[config.mk]
export PLATFORM = asap7
export DESIGN_NAME = mmio_pdu_hub_flat
export DESIGN_NICKNAME = d
export VERILOG_FILES = /design/src/rtl/mmio_pdu_hub_if.sv /design/src/rtl/mmio_pdu_hub.sv /design/src/flat_wrapper.sv
export SDC_FILE = /design/constraint.sdc
export NUM_CORES = 1
export LEC_CHECK = 0
export BUFFER_PORTS_ARGS = -buffer_cell BUFx2_ASAP7_75t_R
export CORE_MARGIN = 1
export CORE_UTILIZATION = 45
export CORNER = BC
export DETAILED_ROUTE_END_ITERATION = 10
export SLEW_MARGIN = 20
export SYNTH_ARGS = -nofsm -noshare
export SYNTH_HDL_FRONTEND = slang
export SYNTH_SLANG_ARGS = --single-unit
[constraint.sdc]
# times in ps, capacitances in fF
create_clock -name clk -period 310 [get_ports clk]
set_clock_uncertainty 5 [all_clocks]
set_input_delay 15.5 -clock clk [delete_from_list [all_inputs] [get_ports clk]]
set_output_delay 15.5 -clock clk [all_outputs]
set_load 5 [all_outputs]
[src/rtl/mmio_pdu_hub_if.sv]
// CPU I/O bus bundle between the CPU (master) and the PDU register hub (slave).
// Read data io_din is driven combinationally by the slave from io_addr.
interface mmio_pdu_hub_if #(
    parameter int ADDR_W = 8,
    parameter int DATA_W = 32
);
    logic [ADDR_W-1:0] io_addr;
    logic [DATA_W-1:0] io_dout;
    logic              io_we;
    logic              io_rd;
    logic [DATA_W-1:0] io_din;

    modport master (output io_addr, io_dout, io_we, io_rd, input io_din);
    modport slave  (input io_addr, io_dout, io_we, io_rd, output io_din);
endinterface

[src/rtl/mmio_pdu_hub.sv]
// PDU memory-mapped register hub: LED, sticky buttons, switch/segment FIFOs,
// loadable free-running counter and a maskable, registered interrupt.
module mmio_pdu_hub_fifo #(
    parameter int DATA_W = 32,
    parameter int DEPTH  = 4
) (
    input  logic                     clk,
    input  logic                     rstn,
    input  logic                     i_push,
    input  logic                     i_pop,
    input  logic                     i_ovf_clr,
    input  logic [DATA_W-1:0]        i_din,
    output logic [DATA_W-1:0]        o_head,
    output logic [$clog2(DEPTH):0]   o_count,
    output logic                     o_full,
    output logic                     o_empty,
    output logic                     o_ovf
);
    localparam int AW = $clog2(DEPTH);

    logic [DATA_W-1:0] r_mem [DEPTH];
    logic [AW-1:0]     r_wr;
    logic [AW-1:0]     r_rd;
    logic [AW:0]       r_count;
    logic              r_ovf;
    logic              w_pop;
    logic              w_push;

    assign o_full  = (r_count == (AW+1)'(DEPTH));
    assign o_empty = (r_count == '0);
    assign w_pop   = i_pop && !o_empty;
    // a pop in the same cycle frees the slot, so a full FIFO still accepts the push
    assign w_push  = i_push && (!o_full || w_pop);
    assign o_head  = o_empty ? '0 : r_mem[r_rd];
    assign o_count = r_count;
    assign o_ovf   = r_ovf;

    always_ff @(posedge clk or negedge rstn) begin
        if (!rstn) begin
            r_wr    <= '0;
            r_rd    <= '0;
            r_count <= '0;
            r_ovf   <= 1'b0;
        end else begin
            if (w_push) r_wr <= r_wr + AW'(1);
            if (w_pop)  r_rd <= r_rd + AW'(1);
            if (w_push && !w_pop)      r_count <= r_count + (AW+1)'(1);
            else if (w_pop && !w_push) r_count <= r_count - (AW+1)'(1);
            if (i_push && !w_push)     r_ovf <= 1'b1;
            else if (i_ovf_clr)        r_ovf <= 1'b0;
        end
    end

    always_ff @(posedge clk) begin
        if (w_push) r_mem[r_wr] <= i_din;
    end
endmodule

module mmio_pdu_hub #(
    parameter int ADDR_W    = 8,
    parameter int DATA_W    = 32,
    parameter int LED_W     = 16,
    parameter int BTN_W     = 5,
    parameter int SW_DEPTH  = 4,
    parameter int SEG_DEPTH = 4
) (
    input  logic                 clk,
    input  logic                 rstn,
    mmio_pdu_hub_if.slave        bus,
    input  logic                 sw_we,
    input  logic [DATA_W-1:0]    switches_din,
    input  logic                 seg_rd,
    output logic [DATA_W-1:0]    segment_dout,
    output logic                 seg_pending,
    input  logic [BTN_W-1:0]     buttons_din,
    output logic [LED_W-1:0]     led_dout,
    output logic                 irq
);
    localparam logic [ADDR_W-1:0] A_LED  = ADDR_W'(8'h00);
    localparam logic [ADDR_W-1:0] A_BTN  = ADDR_W'(8'h04);
    localparam logic [ADDR_W-1:0] A_SEGS = ADDR_W'(8'h08);
    localparam logic [ADDR_W-1:0] A_SEGD = ADDR_W'(8'h0C);
    localparam logic [ADDR_W-1:0] A_SWS  = ADDR_W'(8'h10);
    localparam logic [ADDR_W-1:0] A_SWD  = ADDR_W'(8'h14);
    localparam logic [ADDR_W-1:0] A_CNT  = ADDR_W'(8'h18);
    localparam logic [ADDR_W-1:0] A_IRQ  = ADDR_W'(8'h1C);

    logic [DATA_W-1:0] r_led;
    logic [DATA_W-1:0] r_seg_out;
    logic [DATA_W-1:0] r_count;
    logic [2:0]        r_irq_en;
    logic              r_irq;
    logic [BTN_W-1:0]  r_btn_s1;
    logic [BTN_W-1:0]  r_btn_s2;
    logic [BTN_W-1:0]  r_btn_prev;
    logic [BTN_W-1:0]  r_btn_flags;

    logic [BTN_W-1:0]  w_rise;
    logic [DATA_W-1:0] w_rdata;
    logic [DATA_W-1:0] w_sw_head;
    logic [DATA_W-1:0] w_seg_head;
    logic [$clog2(SW_DEPTH):0]  w_sw_cnt;
    logic [$clog2(SEG_DEPTH):0] w_seg_cnt;
    logic w_sw_full, w_sw_empty, w_sw_ovf;
    logic w_seg_full, w_seg_empty, w_seg_ovf;
    logic w_rd_btn, w_rd_segs, w_rd_sws, w_rd_swd;
    logic w_wr_led, w_wr_segd, w_wr_cnt, w_wr_irq;

    assign w_rd_btn  = bus.io_rd && (bus.io_addr == A_BTN);
    assign w_rd_segs = bus.io_rd && (bus.io_addr == A_SEGS);
    assign w_rd_sws  = bus.io_rd && (bus.io_addr == A_SWS);
    assign w_rd_swd  = bus.io_rd && (bus.io_addr == A_SWD);
    assign w_wr_led  = bus.io_we && (bus.io_addr == A_LED);
    assign w_wr_segd = bus.io_we && (bus.io_addr == A_SEGD);
    assign w_wr_cnt  = bus.io_we && (bus.io_addr == A_CNT);
    assign w_wr_irq  = bus.io_we && (bus.io_addr == A_IRQ);

    mmio_pdu_hub_fifo #(.DATA_W(DATA_W), .DEPTH(SW_DEPTH)) u_sw_fifo (
        .clk(clk), .rstn(rstn), .i_push(sw_we), .i_pop(w_rd_swd), .i_ovf_clr(w_rd_sws),
        .i_din(switches_din), .o_head(w_sw_head), .o_count(w_sw_cnt),
        .o_full(w_sw_full), .o_empty(w_sw_empty), .o_ovf(w_sw_ovf)
    );

    mmio_pdu_hub_fifo #(.DATA_W(DATA_W), .DEPTH(SEG_DEPTH)) u_seg_fifo (
        .clk(clk), .rstn(rstn), .i_push(w_wr_segd), .i_pop(seg_rd), .i_ovf_clr(w_rd_segs),
        .i_din(bus.io_dout), .o_head(w_seg_head), .o_count(w_seg_cnt),
        .o_full(w_seg_full), .o_empty(w_seg_empty), .o_ovf(w_seg_ovf)
    );

    assign w_rise = r_btn_s2 & ~r_btn_prev;

    always_ff @(posedge clk or negedge rstn) begin
        if (!rstn) begin
            r_led       <= '1;
            r_seg_out   <= DATA_W'(32'h1234_5678);
            r_count     <= '0;
            r_irq_en    <= '0;
            r_irq       <= 1'b0;
            r_btn_s1    <= '0;
            r_btn_s2    <= '0;
            r_btn_prev  <= '0;
            r_btn_flags <= '0;
        end else begin
            r_btn_s1    <= buttons_din;
            r_btn_s2    <= r_btn_s1;
            r_btn_prev  <= r_btn_s2;
            // set wins over clear-on-read per bit
            r_btn_flags <= (r_btn_flags & ~{BTN_W{w_rd_btn}}) | w_rise;
            if (w_wr_led) r_led <= bus.io_dout;
            if (w_wr_irq) r_irq_en <= bus.io_dout[2:0];
            r_count <= w_wr_cnt ? bus.io_dout : r_count + DATA_W'(1);
            if (seg_rd && !w_seg_empty) r_seg_out <= w_seg_head;
            r_irq <= (r_irq_en[0] && (r_btn_flags != '0)) ||
                     (r_irq_en[1] && !w_sw_empty) ||
                     (r_irq_en[2] && !w_seg_full);
        end
    end

    always_comb begin
        w_rdata = '0;
        case (bus.io_addr)
            A_LED:  w_rdata = r_led;
            A_BTN:  w_rdata[BTN_W-1:0] = r_btn_flags;
            A_SEGS: begin
                w_rdata[0]    = !w_seg_full;
                w_rdata[1]    = w_seg_empty;
                w_rdata[2]    = w_seg_ovf;
                w_rdata[15:8] = 8'(w_seg_cnt);
            end
            A_SWS: begin
                w_rdata[0]    = !w_sw_empty;
                w_rdata[1]    = w_sw_full;
                w_rdata[2]    = w_sw_ovf;
                w_rdata[15:8] = 8'(w_sw_cnt);
            end
            A_SWD:  w_rdata = w_sw_head;
            A_CNT:  w_rdata = r_count;
            A_IRQ:  w_rdata[2:0] = r_irq_en;
            default: w_rdata = '0;
        endcase
    end

    assign bus.io_din   = w_rdata;
    assign segment_dout = r_seg_out;
    assign seg_pending  = !w_seg_empty;
    assign led_dout     = r_led[LED_W-1:0];
    assign irq          = r_irq;
endmodule

[src/flat_wrapper.sv]
// flat-port wrapper written by rule: the top's interface ports become plain ports
module mmio_pdu_hub_flat 
#(
    parameter int ADDR_W    = 8,
    parameter int DATA_W    = 32,
    parameter int LED_W     = 16,
    parameter int BTN_W     = 5,
    parameter int SW_DEPTH  = 4,
    parameter int SEG_DEPTH = 4
)
  (clk, rstn, sw_we, switches_din, seg_rd, segment_dout, seg_pending, buttons_din, led_dout, irq, bus_io_addr, bus_io_dout, bus_io_we, bus_io_rd, bus_io_din);
  mmio_pdu_hub_if #(.ADDR_W(ADDR_W), .DATA_W(DATA_W)) bus_i ();
  input  logic clk;
  input  logic rstn;
  input  logic sw_we;
  input  logic [DATA_W-1:0] switches_din;
  input  logic seg_rd;
  output logic [DATA_W-1:0] segment_dout;
  output logic seg_pending;
  input  logic [BTN_W-1:0] buttons_din;
  output logic [LED_W-1:0] led_dout;
  output logic irq;
  input wire logic [$bits(bus_i.io_addr)-1:0] bus_io_addr;
  input wire logic [$bits(bus_i.io_dout)-1:0] bus_io_dout;
  input wire logic [$bits(bus_i.io_we)-1:0] bus_io_we;
  input wire logic [$bits(bus_i.io_rd)-1:0] bus_io_rd;
  output wire logic [$bits(bus_i.io_din)-1:0] bus_io_din;
  assign bus_i.io_addr = bus_io_addr;
  assign bus_i.io_dout = bus_io_dout;
  assign bus_i.io_we = bus_io_we;
  assign bus_i.io_rd = bus_io_rd;
  assign bus_io_din = bus_i.io_din;
  mmio_pdu_hub #(.ADDR_W(ADDR_W), .DATA_W(DATA_W), .LED_W(LED_W), .BTN_W(BTN_W), .SW_DEPTH(SW_DEPTH), .SEG_DEPTH(SEG_DEPTH)) u_core (.clk(clk), .rstn(rstn), .bus(bus_i), .sw_we(sw_we), .switches_din(switches_din), .seg_rd(seg_rd), .segment_dout(segment_dout), .seg_pending(seg_pending), .buttons_din(buttons_din), .led_dout(led_dout), .irq(irq));
endmodule
### After elaboration in Yosys (flattened, before gate mapping)

Memory sizes are Yosys's and may differ from the RTL's. A register that Yosys moved wholly into a read port is not among the register bits.
Index checks and enable logic that the tools add are counted.

| cells by class | value |
|---|---|
| add/subtract/negate cells | 9 |
| equal/unequal tests | 9 |
| mux-type cells | 19 |
| bitwise logic cells | 5 |
| reductions and logical operators | 42 |

Operator list:

| kind | number |
|---|---|
| $mux W32 | 2 |
| $pmux W16 S3 | 1 |
| $pmux W8 S5 | 1 |
| $add A32 B1 Y32 const B | 1 |
| $eq A8 B5 Y1 const B | 4 |
| $logic_and A1 B1 Y1 | 21 |
| $pmux W3 S7 | 1 |
| $eq A8 B4 Y1 const B | 2 |
| $mux W3 | 4 |
| $and A5 B5 Y5 | 2 |
| $not A5 Y5 | 2 |
| $logic_not A1 Y1 | 9 |
| $pmux W3 S3 | 1 |
| $add A2 B1 Y2 const B | 4 |
| $eq A8 B3 Y1 const B | 1 |
| $logic_not A8 Y1 | 1 |
| $mux W1 | 8 |
| $pmux W2 S4 | 1 |
| $reduce_bool A2 Y1 | 4 |
| $add A3 B1 Y3 const B | 2 |
| $eq A3 B3 Y1 const B | 2 |
| $logic_not A3 Y1 | 2 |
| $sub A3 B1 Y3 const B | 2 |
| $or A5 B5 Y5 | 1 |
| other kinds (2) | 5 |

| word-level totals | value |
|---|---|
| register bits after elaboration | 104 |
| bits in writable memories | 256 |
| input bits | 83 |
| output and inout port bits | 82 |
| word-level logic and storage cells | 102 |
| memories | 2 |

Memories:

| memory | words | bits a word | rd ports | clocked after memory_dff | write ports | RTL line | RTL |
|---|---|---|---|---|---|---|---|
| u_core.u_seg_fifo.r_mem | 4 | 32 | 1 | 1 | 1 | mmio_pdu_hub.sv:21 | `logic [DATA_W-1:0] r_mem [DEPTH];` |
| u_core.u_sw_fifo.r_mem | 4 | 32 | 1 | 0 | 1 | mmio_pdu_hub.sv:21 |  |

### Logic depth before layout (Yosys ltp)

Gate-level depths: netlist of the first run.

| logic depth | value |
|---|---|
| word-level depth | 9 |
| mapped depth | 9 |
| depth with buffers taken out | 5 |

### Cells and area by module

From an unflattened synthesis of the first run, not the netlist that was laid out.

| unflattened totals | value |
|---|---|
| cell total of the unflattened synthesis | 2,112 |
| area, all modules | 280.023 um^2 |

Modules (own cells, without submodules):

| module | times used | cells each | area each (um^2) |
|---|---|---|---|
| mmio_pdu_hub_fifo at u_core.u_seg_fifo | 1 | 732 | 94.231 |
| mmio_pdu_hub_fifo at u_core.u_sw_fifo | 1 | 730 | 94.128 |
| mmio_pdu_hub | 1 | 650 | 91.664 |

### Least setup slack after synthesis of the first run

No wires, ideal clock.

| path | value |
|---|---|
| path type | flip-flop to flip-flop |
| start point | reg u_core.r_count[1] |
| end point | reg u_core.r_count[22] |
| library setup time | 5.9 ps |
| arrival time | 235.3 ps |
| data required time | 299.1 ps |
| slack | 63.8 ps |
| stages on the path, launching flop included | 9 |
| cell sequence | DFFASRHQNx1 -> OR4x1 -> BUFx6f -> OR3x1 -> BUFx6f -> OR3x1 -> BUFx3 -> OR5x1 -> OA211x2 |

| between the ends | value |
|---|---|
| longest elaborated chain between the ends | 2 |

RTL lines:

| element | RTL line | RTL |
|---|---|---|
| start: declaration | mmio_pdu_hub.sv:90 | `logic [DATA_W-1:0] r_count;` |
| start signal: assignment | mmio_pdu_hub.sv:151 | `r_count <= w_wr_cnt ? bus.io_dout : r_count + DATA_W'(1);` |
| $add A32 B1 Y32 | mmio_pdu_hub.sv:151 |  |
| $mux W32 | mmio_pdu_hub.sv:151 |  |

Every way passes these cells.
A chain may end at the register's enable or synchronous reset.

### Final worst setup path of the first run

| path | value |
|---|---|
| start point | reg u_core.u_sw_fifo.r_rd[1] |
| end point | out bus_io_din[14] |

| between the ends | value |
|---|---|
| longest elaborated chain between the ends | 3 |

RTL lines:

| element | RTL line | RTL |
|---|---|---|
| start: declaration | mmio_pdu_hub.sv:23 | `logic [AW-1:0] r_rd;` |
| start signal: assignment | mmio_pdu_hub.sv:46 | `if (w_pop) r_rd <= r_rd + AW'(1);` |
| $mem_v2 Z4 W32 | - |  |
| $mux W32 | mmio_pdu_hub.sv:34 | `assign o_head = o_empty ? '0 : r_mem[r_rd];` |
| $pmux W8 S5 | mmio_pdu_hub.sv:161 | `case (bus.io_addr)` |
| end: declaration | flat_wrapper.sv:27 | `output wire logic [$bits(bus_i.io_din)-1:0] bus_io_din;` |

Every way passes these cells.

==> results.json, run 1 <==
{
  "setup_slack_ps": 9.644,
  "startpoint": "u_core.u_sw_fifo.r_rd[1]",
  "yosysTopAreaCell": "DFFHQNx1",
  "port_buffers": 164,
  "synth_fa_ha_area_share_pct": 0,
  "rsz0062_at_grt": "yes",
  "timing.rr.start": "u_core.r_count[4]",
  "finalSetupViolCount": 0,
  "dp_hpwl_um": 4229,
  "dp.cells": 2355,
  "rows": 91,
  "synthFlopType": "DFFHQNx1",
  "ys_ff_latch": 392,
  "post-place-ws_ps": 52.42,
  "status": "finished, final reports clean",
  "grt_pass1_vias": 18743,
  "synthSimpleGateAreaFrac_pct": 19.41,
  "seq_area_frac_synth_pct": 45.79,
  "syn_to_final_growth_pct": 20.43,
  "fillers": 3193,
  "grt_pass1_wl_um": 9986,
  "start_util_pct": 45.45,
  "postRouteWirelength_um": 6531,
  "vias_per_cell": 7.305,
  "h-tree-depth": 1,
  "grt_remaining_overflow": 0,
  "yosysMostFrequentCell": "NAND2x1",
  "nNetsFinal": 2689,
  "clk_latency_ps": 72,
  "synth_comb_area_leader": "compound AO/OA/AOI/OAI gates",
  "reg2reg_to": "u_core.r_count[23]",
  "period_needed_ps": 300.4,
  "clock_sinks": 392,
  "utilization_pct": 54.74,
  "cts.reportedPaths.clkPinSlew_ps": 17,
  "clockBufferDepth": 3,
  "worstPathRequired_ps": 290,
  "period_share_pct": 96.89,
  "drc_errors": 0,
  "slew_violations": 0,
  "grt_max_degree": 72,
  "die_area_um2": 715.4,
  "fp.dieW_um": 26.75,
  "synth_area_um2": 275.6,
  "coreArea_um2": 606.3,
  "routabilityCongestion": 0.5655,
  "final.setup.tns_ps": 0,
  "critPathKind": "flop to output port",
  "start_kind": "flop",
  "rr_worst_depth": 6,
  "synth_xor_xnor_area_share_pct": 1.280,
  "cp-endpoint": "bus_io_din[14]",
  "dieHeight_um": 26.75,
  "worstHoldPathType": "input pin to asynchronous set/reset pin",
  "vias": 20484,
  "synth.top_cell.area_share_pct": 27.09,
  "clockRootBuffer": "BUFx8",
  "crit_path_max_fanout": 71,
  "synth.area.top_cells": "DFFHQNx1, DFFASRHQNx1, NAND2x1",
  "hold_viol": 0,
  "yosysUniqueCellTypes": 32,
  "cts_tree": "built",
  "layout-drive-gt1-share_pct": 37.49,
  "syn_area_per_cell_um2": 0.1388,
  "ir_worst_vdd_uv": 9071,
  "p_per_area_nw_per_um2": 22010,
  "critPathCaptureType": "output port",
  "worstMarginPinSlew_ps": 136.4,
  "wl_per_cell_um": 2.329,
  "drtAntennaViolNets": 0,
  "io_pins": 165,
  "r2r_slack_ps": 43,
  "drt_iter0_markers": 529,
  "antennaDiodeCount": 0,
  "drt-pass1-iter-count": 4,
  "fmax_ghz": 3.329,
  "synth_cells": 1985,
  "cp.arrival_ps": 280,
  "leakage_nw": 199.6,
  "synth_compound_area_share_pct": 25.97,
  "gr-usage-all-layers_pct": 10.83,
  "async_flop_share_pct": 34.69,
  "drv_cap": 0,
  "cts_made_buffers": 22,
  "instances_no_fill": 2804,
  "timing.slew.headroom_pct": 57.38,
  "synth_warnings": 1,
  "synthTopCellsByCount": "NAND2x1, DFFHQNx1, INVx1, OAI22x1, AO21x1"
}
[flip-flops by register name, summed over array words and instances (netlist names), 2 cells and up]
signal and count:
u_core.u_sw_fifo.o_count 3, u_core.r_btn_s1 5, u_core.u_sw_fifo.r_wr 2, u_core.u_sw_fifo.r_rd 2
u_core.u_seg_fifo.r_mem 128, u_core.u_sw_fifo.r_mem 128, u_core.r_btn_prev 5, u_core.r_count 32
u_core.r_irq_en 3, u_core.u_seg_fifo.r_wr 2, u_core.u_seg_fifo.r_rd 2, u_core.r_led 32
u_core.segment_dout 32, u_core.r_btn_flags 5, u_core.r_btn_s2 5, u_core.u_seg_fifo.o_count 3
[how the worst min path moves through the flow]
stage                startpoint                            end  slack, ps  cells after the start
5_1_grt          bus_io_addr[4]       u_core.u_sw_fifo.r_rd[0]          2                      4
3_3_place_gp     buttons_din[4]             u_core.r_btn_s1[4]         12                      1
4_1_cts        switches_din[20]  u_core.u_sw_fifo.r_mem[1][20]        0.3                      7
2_1_floorplan              rstn                u_core.r_led[0]        -15                      0
6_report                   rstn         u_core.segment_dout[3]          2                      6
3_5_place_dp     buttons_din[3]             u_core.r_btn_s1[3]         12                      1
[cell usage in the layout, fill, tap and decap left out, drive strengths merged, types with 10 or more instances in the layout]
master,n
NOR2,78
AND4,20
AND3,17
OR2,10
OAI21,19
NAND2,332
BUF,665
OR3,27
AO221,17
TIEHI,136
XNOR2,14
OA211,78
DFFASRHQN,136
OA21,114
AO21,171
INV,191
DFFHQN,256
AOI21,34
OR4,24
AND2,71
OAI22,173
[metrics by stage]
step | hold slack, ps | instance area [um^2] | power, W
2_1_floorplan | -15.29 | 281.5 | 0.005196
3_3_place_gp | 11.62 | 292.5 | 0.005574
3_5_place_dp | 11.65 | 292.5 | 0.005600
4_1_cts | 0.3005 | 331.1 | 0.007293
5_1_grt | 1.881 | 331.9 | 0.007531
6_report | 2.242 | 331.9 | 0.007307
[layout make-up]
| cell class | instances | area, um^2 | area share [%] |
|---|---|---|---|
| multi-input combinational | 1238 | 129.1 | 38.90 |
| sequential | 392 | 126.2 | 38.02 |
| timing repair buffer | 634 | 48.10 | 14.49 |
| clock buffer | 31 | 8.529 | 2.570 |
| inverter | 182 | 7.990 | 2.407 |
| tie | 136 | 5.949 | 1.792 |
| tap | 182 | 5.307 | 1.599 |
| clock inverter | 9 | 0.6998 | 0.2109 |
[critical path, stage by stage (launching register included)]
cell         delay [ps]
DFFASRHQNx1          53
BUFx10               30
NAND2x1              24
OA211x2              23
AO21x1               12
AO21x1               16
BUFx2                21
[where the power goes]
group | leakage [nW] | switching, W | internal (W) | total (W)
registers | 51.8 | 0.000419 | 0.00265 | 0.00307
logic | 139 | 0.00149 | 0.00125 | 0.00274
clock network | 8.97 | 0.000701 | 0.000792 | 0.00149
total | 200 | 0.00261 | 0.00470 | 0.00731
[cell families after synthesis]
family | count (synthesis)
other cells | 1
flops | 392
buf+inv | 354
simple gates | 596
xor+xnor | 22
compound gates | 620
[metal layers]
| metal | vias up | track usage, % | wire length [um] | share of wire [%] |
|---|---|---|---|---|
| M7 | - | 0 | 0 | 0 |
| M6 | 0 | 0 | 0 | 0 |
| M5 | 0 | 1.941 | 167 | 2.6 |
| M4 | 159 | 1.524 | 526 | 8.1 |
| M3 | 1056 | 22.69 | 3243 | 50 |
| M2 | 11448 | 26.44 | 2593 | 40 |
| M1 | 7821 | - | - | - |
[what timing repair did]
action / CTS / global route
gates resized for setup: 2 / 4
setup buffers: 0 / 7
hold buffers: 402 / 0
endpoints found under the setup margin: 20 / 24
endpoints found under the hold margin: 480 / 0
pin swaps: 0 / 3
Power figures use the tool's default switching activity.
==> run 2: changes to the inputs <==
--- a/config.mk
+++ b/config.mk
@@ -6,10 +6,13 @@
 export NUM_CORES = 1
 export LEC_CHECK = 0
 export BUFFER_PORTS_ARGS = -buffer_cell BUFx2_ASAP7_75t_R
+export CELL_PAD_IN_SITES_DETAIL_PLACEMENT = 0
+export CELL_PAD_IN_SITES_GLOBAL_PLACEMENT = 1
 export CORE_MARGIN = 1
 export CORE_UTILIZATION = 45
 export CORNER = BC
 export DETAILED_ROUTE_END_ITERATION = 10
+export PLACE_DENSITY_LB_ADDON = 0.1
 export SLEW_MARGIN = 20
 export SYNTH_ARGS = -nofsm -noshare
 export SYNTH_HDL_FRONTEND = slang
==> run 2 against run 1 <==
- global-route usage up 0.25 points
- total power fell by 0.28%
- sequential cell count stayed put
- critical endpoint is now bus_io_din[1]
==> results.json, run 2 (synthesis gave the netlist of run 1 again) <==
{
  "status": "finished, final reports clean",
  "seqPwrFrac_pct": 42.2,
  "worstMarginPinSlew_ps": 205.4,
  "clockPowerShare_pct": 19.9,
  "cts_tree": "built",
  "p_per_area_nw_per_um2": 21860,
  "critPathCaptureType": "output port",
  "cp-endpoint": "bus_io_din[1]",
  "ir_worst_vdd_uv": 9433,
  "worstPathRequired_ps": 290,
  "grt_remaining_overflow": 0,
  "hold_viol": 0,
  "p_comb_share_pct": 37.8,
  "postRouteWirelength_um": 6657,
  "post-place-ws_ps": 52.31,
  "intPower_w": 0.004669,
  "nNetsFinal": 2700,
  "grt_max_degree": 81,
  "vias": 20720,
  "wl_m4_um": 460,
  "layout-drive-gt1-share_pct": 37.68,
  "vias_per_cell": 7.361,
  "cts.reportedPaths.clkPinSlew_ps": 14,
  "p_sw_share_pct": 35.92,
  "clk_latency_ps": 71,
  "syn_to_final_growth_pct": 20.92,
  "slew_violations": 0,
  "routabilityCongestion": 0.5707,
  "finalSetupViolCount": 0,
  "period_share_pct": 96.54,
  "timing.slew.headroom_pct": 35.83,
  "antennaDiodeCount": 0,
  "drt_iter0_markers": 411,
  "dieHeight_um": 26.75,
  "rr_worst_depth": 8,
  "clockRootBuffer": "BUFx8",
  "wl_per_cell_um": 2.365,
  "drt-pass1-iter-count": 4,
  "r2r_slack_ps": 42,
  "cp.arrival_ps": 279,
  "reg_top3": "u_core.u_seg_fifo.r_mem (128), u_core.u_sw_fifo.r_mem (128)",
  "start_util_pct": 45.45,
  "drv_cap": 0,
  "rows": 91,
  "critPathKind": "flop to output port",
  "start_kind": "flop",
  "m2Wirelength_um": 2726,
  "dp_hpwl_um": 4394,
  "period_needed_ps": 299.3,
  "clock_sinks": 392,
  "grt_pass1_wl_um": 10150,
  "io_pins": 165,
  "setup_slack_ps": 10.72,
  "gr-usage-all-layers_pct": 11.08,
  "crit_path_max_fanout": 32,
  "fp.dieW_um": 26.75,
  "power_switching_w": 0.002617,
  "final_common_cell": "BUFx2",
  "die_area_um2": 715.4,
  "leakage_nw": 202.1,
  "utilization_pct": 54.96,
  "drtAntennaViolNets": 0,
  "timing.rr.start": "u_core.u_sw_fifo.o_count[1]",
  "place_area_um2": 294.3,
  "startpoint": "u_core.u_sw_fifo.o_count[2]",
  "fmax_ghz": 3.341,
  "h-tree-depth": 1,
  "rsz0062_at_grt": "no",
  "worstHoldPathType": "input pin to flop",
  "final_cell_area_um2": 333.3,
  "final.setup.tns_ps": 0,
  "grt_pass1_vias": 18650,
  "wl_m3_um": 3313,
  "drc_errors": 0,
  "fillers": 3155,
  "top_layer_used": "M5",
  "reg2reg_to": "u_core.u_sw_fifo.r_mem[0][9]",
  "clockBufferDepth": 3,
  "cts_made_buffers": 22,
  "port_buffers": 164,
  "final_cell_mix": "BUFx2, NAND2x1, DFFHQNx1",
  "coreArea_um2": 606.3
}
-- run 2: cell types whose count changed in the layout (fill, tap and decap cells not counted), sizes merged --
cell / before / now
BUF: 665 / 676
-- run 2: cell type report --
class | count | area [um^2] | share of cell area [%]
clock buffer | 31 | 8.136 | 2.441
clock inverter | 9 | 0.7582 | 0.2275
inverter | 182 | 7.990 | 2.398
multi-input combinational | 1238 | 129.0 | 38.71
sequential | 392 | 126.2 | 37.87
tap | 182 | 5.307 | 1.593
tie | 136 | 5.949 | 1.785
timing repair buffer | 645 | 49.91 | 14.98
-- run 2: critical path, cell delays in order (launching register included) --
cell and delay [ps]:
DFFASRHQNx1 57, AND3x1 31, INVx1 15, AND2x4 33, OA21x2 23, OR4x1 24, BUFx2 21
-- run 2: power groups by stage --
stage               clock network, W  registers, W  logic [W]
detailed placement                 0       0.00315    0.00249
floorplan                          0       0.00307    0.00213
CTS                          0.00147       0.00308    0.00274
global route                 0.00152       0.00310    0.00289
global placement                   0       0.00314    0.00247
finish                       0.00145       0.00308    0.00276
-- run 2: worst min path at each step --
stage                           startpoint                              to  cells past startpoint
after CTS                  bus_io_dout[30]  u_core.u_seg_fifo.r_mem[3][30]                      5
after floorplan                       rstn                 u_core.r_led[0]                      0
after global routing      switches_din[21]   u_core.u_sw_fifo.r_mem[1][21]                      7
final                       bus_io_addr[4]        u_core.u_sw_fifo.r_rd[0]                      4
after global placement      buttons_din[2]              u_core.r_btn_s1[2]                      1
after detailed placement    buttons_din[3]              u_core.r_btn_s1[3]                      1
-- run 2: metrics by stage --
step | total power (W) | hold WS (ps) | cells
2_1_floorplan | 0.005196 | -15.29 | 2120
3_3_place_gp | 0.005607 | 11.61 | 2366
3_5_place_dp | 0.005632 | 11.64 | 2366
4_1_cts | 0.007294 | 0.2515 | 2810
5_1_grt | 0.007507 | 0.7982 | 2815
6_report | 0.007286 | 5.869 | 2815
-- run 2: what timing repair did --
| action | CTS | global route |
|---|---|---|
| setup endpoints to repair | 31 | 23 |
| setup buffers | 1 | 4 |
| endpoints found under the hold margin | 492 | 1 |
| cloned | 0 | 0 |
| gates resized for setup | 2 | 0 |
| hold buffers | 403 | 1 |
-- run 2: metal layers --
layer | vias to the layer above | track usage [%]
M3 | 997 | 23.34
M6 | 0 | 0
M4 | 138 | 1.687
M7 | - | 0
M2 | 11742 | 27.13
M5 | 0 | 1.596
M1 | 7843 | -
==> run 3: changes to the inputs <==
--- a/config.mk
+++ b/config.mk
@@ -5,13 +5,14 @@
 export SDC_FILE = /design/constraint.sdc
 export NUM_CORES = 1
 export LEC_CHECK = 0
-export BUFFER_PORTS_ARGS = -buffer_cell BUFx2_ASAP7_75t_R
+export BUFFER_PORTS_ARGS = -buffer_cell BUFx4_ASAP7_75t_R
 export CELL_PAD_IN_SITES_DETAIL_PLACEMENT = 0
 export CELL_PAD_IN_SITES_GLOBAL_PLACEMENT = 1
 export CORE_MARGIN = 1
 export CORE_UTILIZATION = 45
 export CORNER = BC
 export DETAILED_ROUTE_END_ITERATION = 10
+export GPL_ROUTABILITY_DRIVEN = 0
 export PLACE_DENSITY_LB_ADDON = 0.1
 export SLEW_MARGIN = 20
 export SYNTH_ARGS = -nofsm -noshare
==> constraint.sdc (replaced) <==
# times in ps, capacitances in fF
create_clock -name clk -period 330 [get_ports clk]
set_clock_uncertainty 5 [all_clocks]
set_input_delay 16.5 -clock clk [delete_from_list [all_inputs] [get_ports clk]]
set_output_delay 16.5 -clock clk [all_outputs]
set_load 5 [all_outputs]
==> run 3 against run 2 <==
- register-to-register slack improved by 15 ps
- total power decreased by 5.5%
- worst setup slack improved by 7.6 ps
- combinational power decreased by 6%
==> results.json, run 3 (synthesis gave the netlist of run 1 again) <==
{
  "utilization_pct": 55.07,
  "dp_hpwl_um": 4294,
  "crit_path_max_fanout": 20,
  "cts.reportedPaths.clkPinSlew_ps": 17,
  "die_area_um2": 715.4,
  "timing.rr.start": "u_core.u_seg_fifo.o_count[2]",
  "ir_worst_vdd_uv": 9242,
  "start_kind": "flop",
  "m2Wirelength_um": 2719,
  "dieHeight_um": 26.75,
  "critPathCaptureType": "output port",
  "power_switching_w": 0.002452,
  "io_pins": 165,
  "drc_errors": 0,
  "grt_max_degree": 130,
  "holdWs_ps": 4.098,
  "timing.slew.headroom_pct": 39.89,
  "grt_remaining_overflow": 0,
  "worstMarginPinSlew_ps": 192.4,
  "crit_family": "simple AND/OR/NAND/NOR gates",
  "syn_to_final_growth_pct": 21.15,
  "worstPathRequired_ps": 309,
  "drtAntennaViolNets": 0,
  "final_cell_mix": "BUFx2, NAND2x1, DFFHQNx1",
  "wl_per_cell_um": 2.445,
  "p_comb_share_pct": 37.7,
  "hold_viol": 0,
  "post_cts.repair.setup_buffers": 0,
  "cts_tree": "built",
  "slowest_delay_ps": 62,
  "rsz0062_at_grt": "no",
  "vias_per_cell": 7.352,
  "clockPowerShare_pct": 20.2,
  "layout-drive-gt1-share_pct": 36.35,
  "fp.dieW_um": 26.75,
  "period_needed_ps": 311.7,
  "leakage_nw": 203.7,
  "startpoint": "u_core.u_sw_fifo.o_count[0]",
  "wl_m4_um": 505,
  "p_sw_share_pct": 35.61,
  "cp.arrival_ps": 290,
  "clockBufferDepth": 3,
  "status": "finished, final reports clean",
  "period_share_pct": 94.46,
  "crit_buf_inv": 2,
  "port_buffers": 164,
  "worstHoldPathType": "input pin to flop",
  "grt_pass1_vias": 18662,
  "worstHoldStart": "bus_io_dout[14]",
  "cts_made_buffers": 22,
  "drv_cap": 0,
  "r2r_slack_ps": 57,
  "postRouteWirelength_um": 6749,
  "final.setup.tns_ps": 0,
  "rows": 91,
  "fmax_ghz": 3.208,
  "start_util_pct": 45.45,
  "drt_iter0_markers": 371,
  "seqPwrFrac_pct": 42.1,
  "critPathKind": "flop to output port",
  "slew_violations": 0,
  "vias": 20292,
  "finalSetupViolCount": 0,
  "fillers": 3185,
  "crit_chain": "AND3x1 -> INVx1 -> AND2x4 -> OA21x2 -> OR4x1 -> BUFx4",
  "slowest_stage": "DFFASRHQNx1",
  "clk_latency_ps": 72,
  "h-tree-depth": 1,
  "clock_sinks": 392,
  "intPower_w": 0.004433,
  "coreArea_um2": 606.3,
  "clockRootBuffer": "BUFx8",
  "reg_top3": "u_core.u_seg_fifo.r_mem (128), u_core.u_sw_fifo.r_mem (128)",
  "grt_pass1_wl_um": 10300,
  "drt-pass1-iter-count": 6,
  "antennaDiodeCount": 0,
  "nNetsFinal": 2645,
  "p_per_area_nw_per_um2": 20620,
  "wl_m3_um": 3355,
  "final_common_cell": "BUFx2",
  "gr-usage-all-layers_pct": 11.28
}
[run 3: worst reg2reg max path, delay by kind of cell (launching register included)]
family,cells,stage delay [ps]
simple gates,3,129
flops,1,59
buf+inv,3,53
compound gates,1,18
[run 3: cell type report]
class	count	area (um^2)	area share [%]
Clock inverter	8	0.8602	0.2576
Tap cell	182	5.307	1.589
Timing Repair Buffer	590	50.07	14.99
Tie cell	136	5.949	1.782
Multi-Input combinational cell	1238	129.1	38.65
Clock buffer	32	8.471	2.537
Sequential cell	392	126.2	37.80
Inverter	182	7.975	2.389
[run 3: final timing paths]
kind / endpoint / cells past startpoint
min reg2reg: u_core.r_btn_s2[2] / 1
max in group asynchronous: u_core.r_led[1] / 6
min in group asynchronous: u_core.segment_dout[27] / 6
max reg2reg: u_core.u_seg_fifo.r_mem[3][25] / 7
max: bus_io_din[0] / 6
min: u_core.u_seg_fifo.r_mem[1][14] / 5
[run 3: timing repair]
item                       4_1_cts  5_1_grt
hold endpoints to repair       425        2
setup endpoints to repair        4        7
hold buffers                   376        2
gates resized for setup          1        1
[run 3: power groups by stage]
stage / sequential (W) / clock (W) / combinational, W
2_1_floorplan: 0.00288 / 0 / 0.00200
3_3_place_gp: 0.00294 / 0 / 0.00236
3_5_place_dp: 0.00295 / 0 / 0.00237
4_1_cts: 0.00290 / 0.00141 / 0.00259
5_1_grt: 0.00292 / 0.00146 / 0.00272
6_report: 0.00290 / 0.00139 / 0.00260
[run 3: through the flow]
stage / setup WS, ps / instances / power (W) / cell area, um^2
after floorplan: 83.77 / 2120 / 0.004881 / 281.5
after detailed placement: 68.78 / 2342 / 0.005324 / 296.9
after CTS: 12.69 / 2758 / 0.006899 / 333.7
after global placement: 69.48 / 2342 / 0.005299 / 296.9
final: 18.29 / 2760 / 0.006884 / 333.9
after global routing: 7.178 / 2760 / 0.007095 / 333.9
[run 3: per-layer routing]
layer	track usage [%]	vias up	part of all wire [%]
M4	1.851	158	7.5
M5	1.912	2	2.5
M7	0	-	0
M2	27.30	11475	40
M6	0	0	0
M3	23.70	924	50
M1	-	7733	-
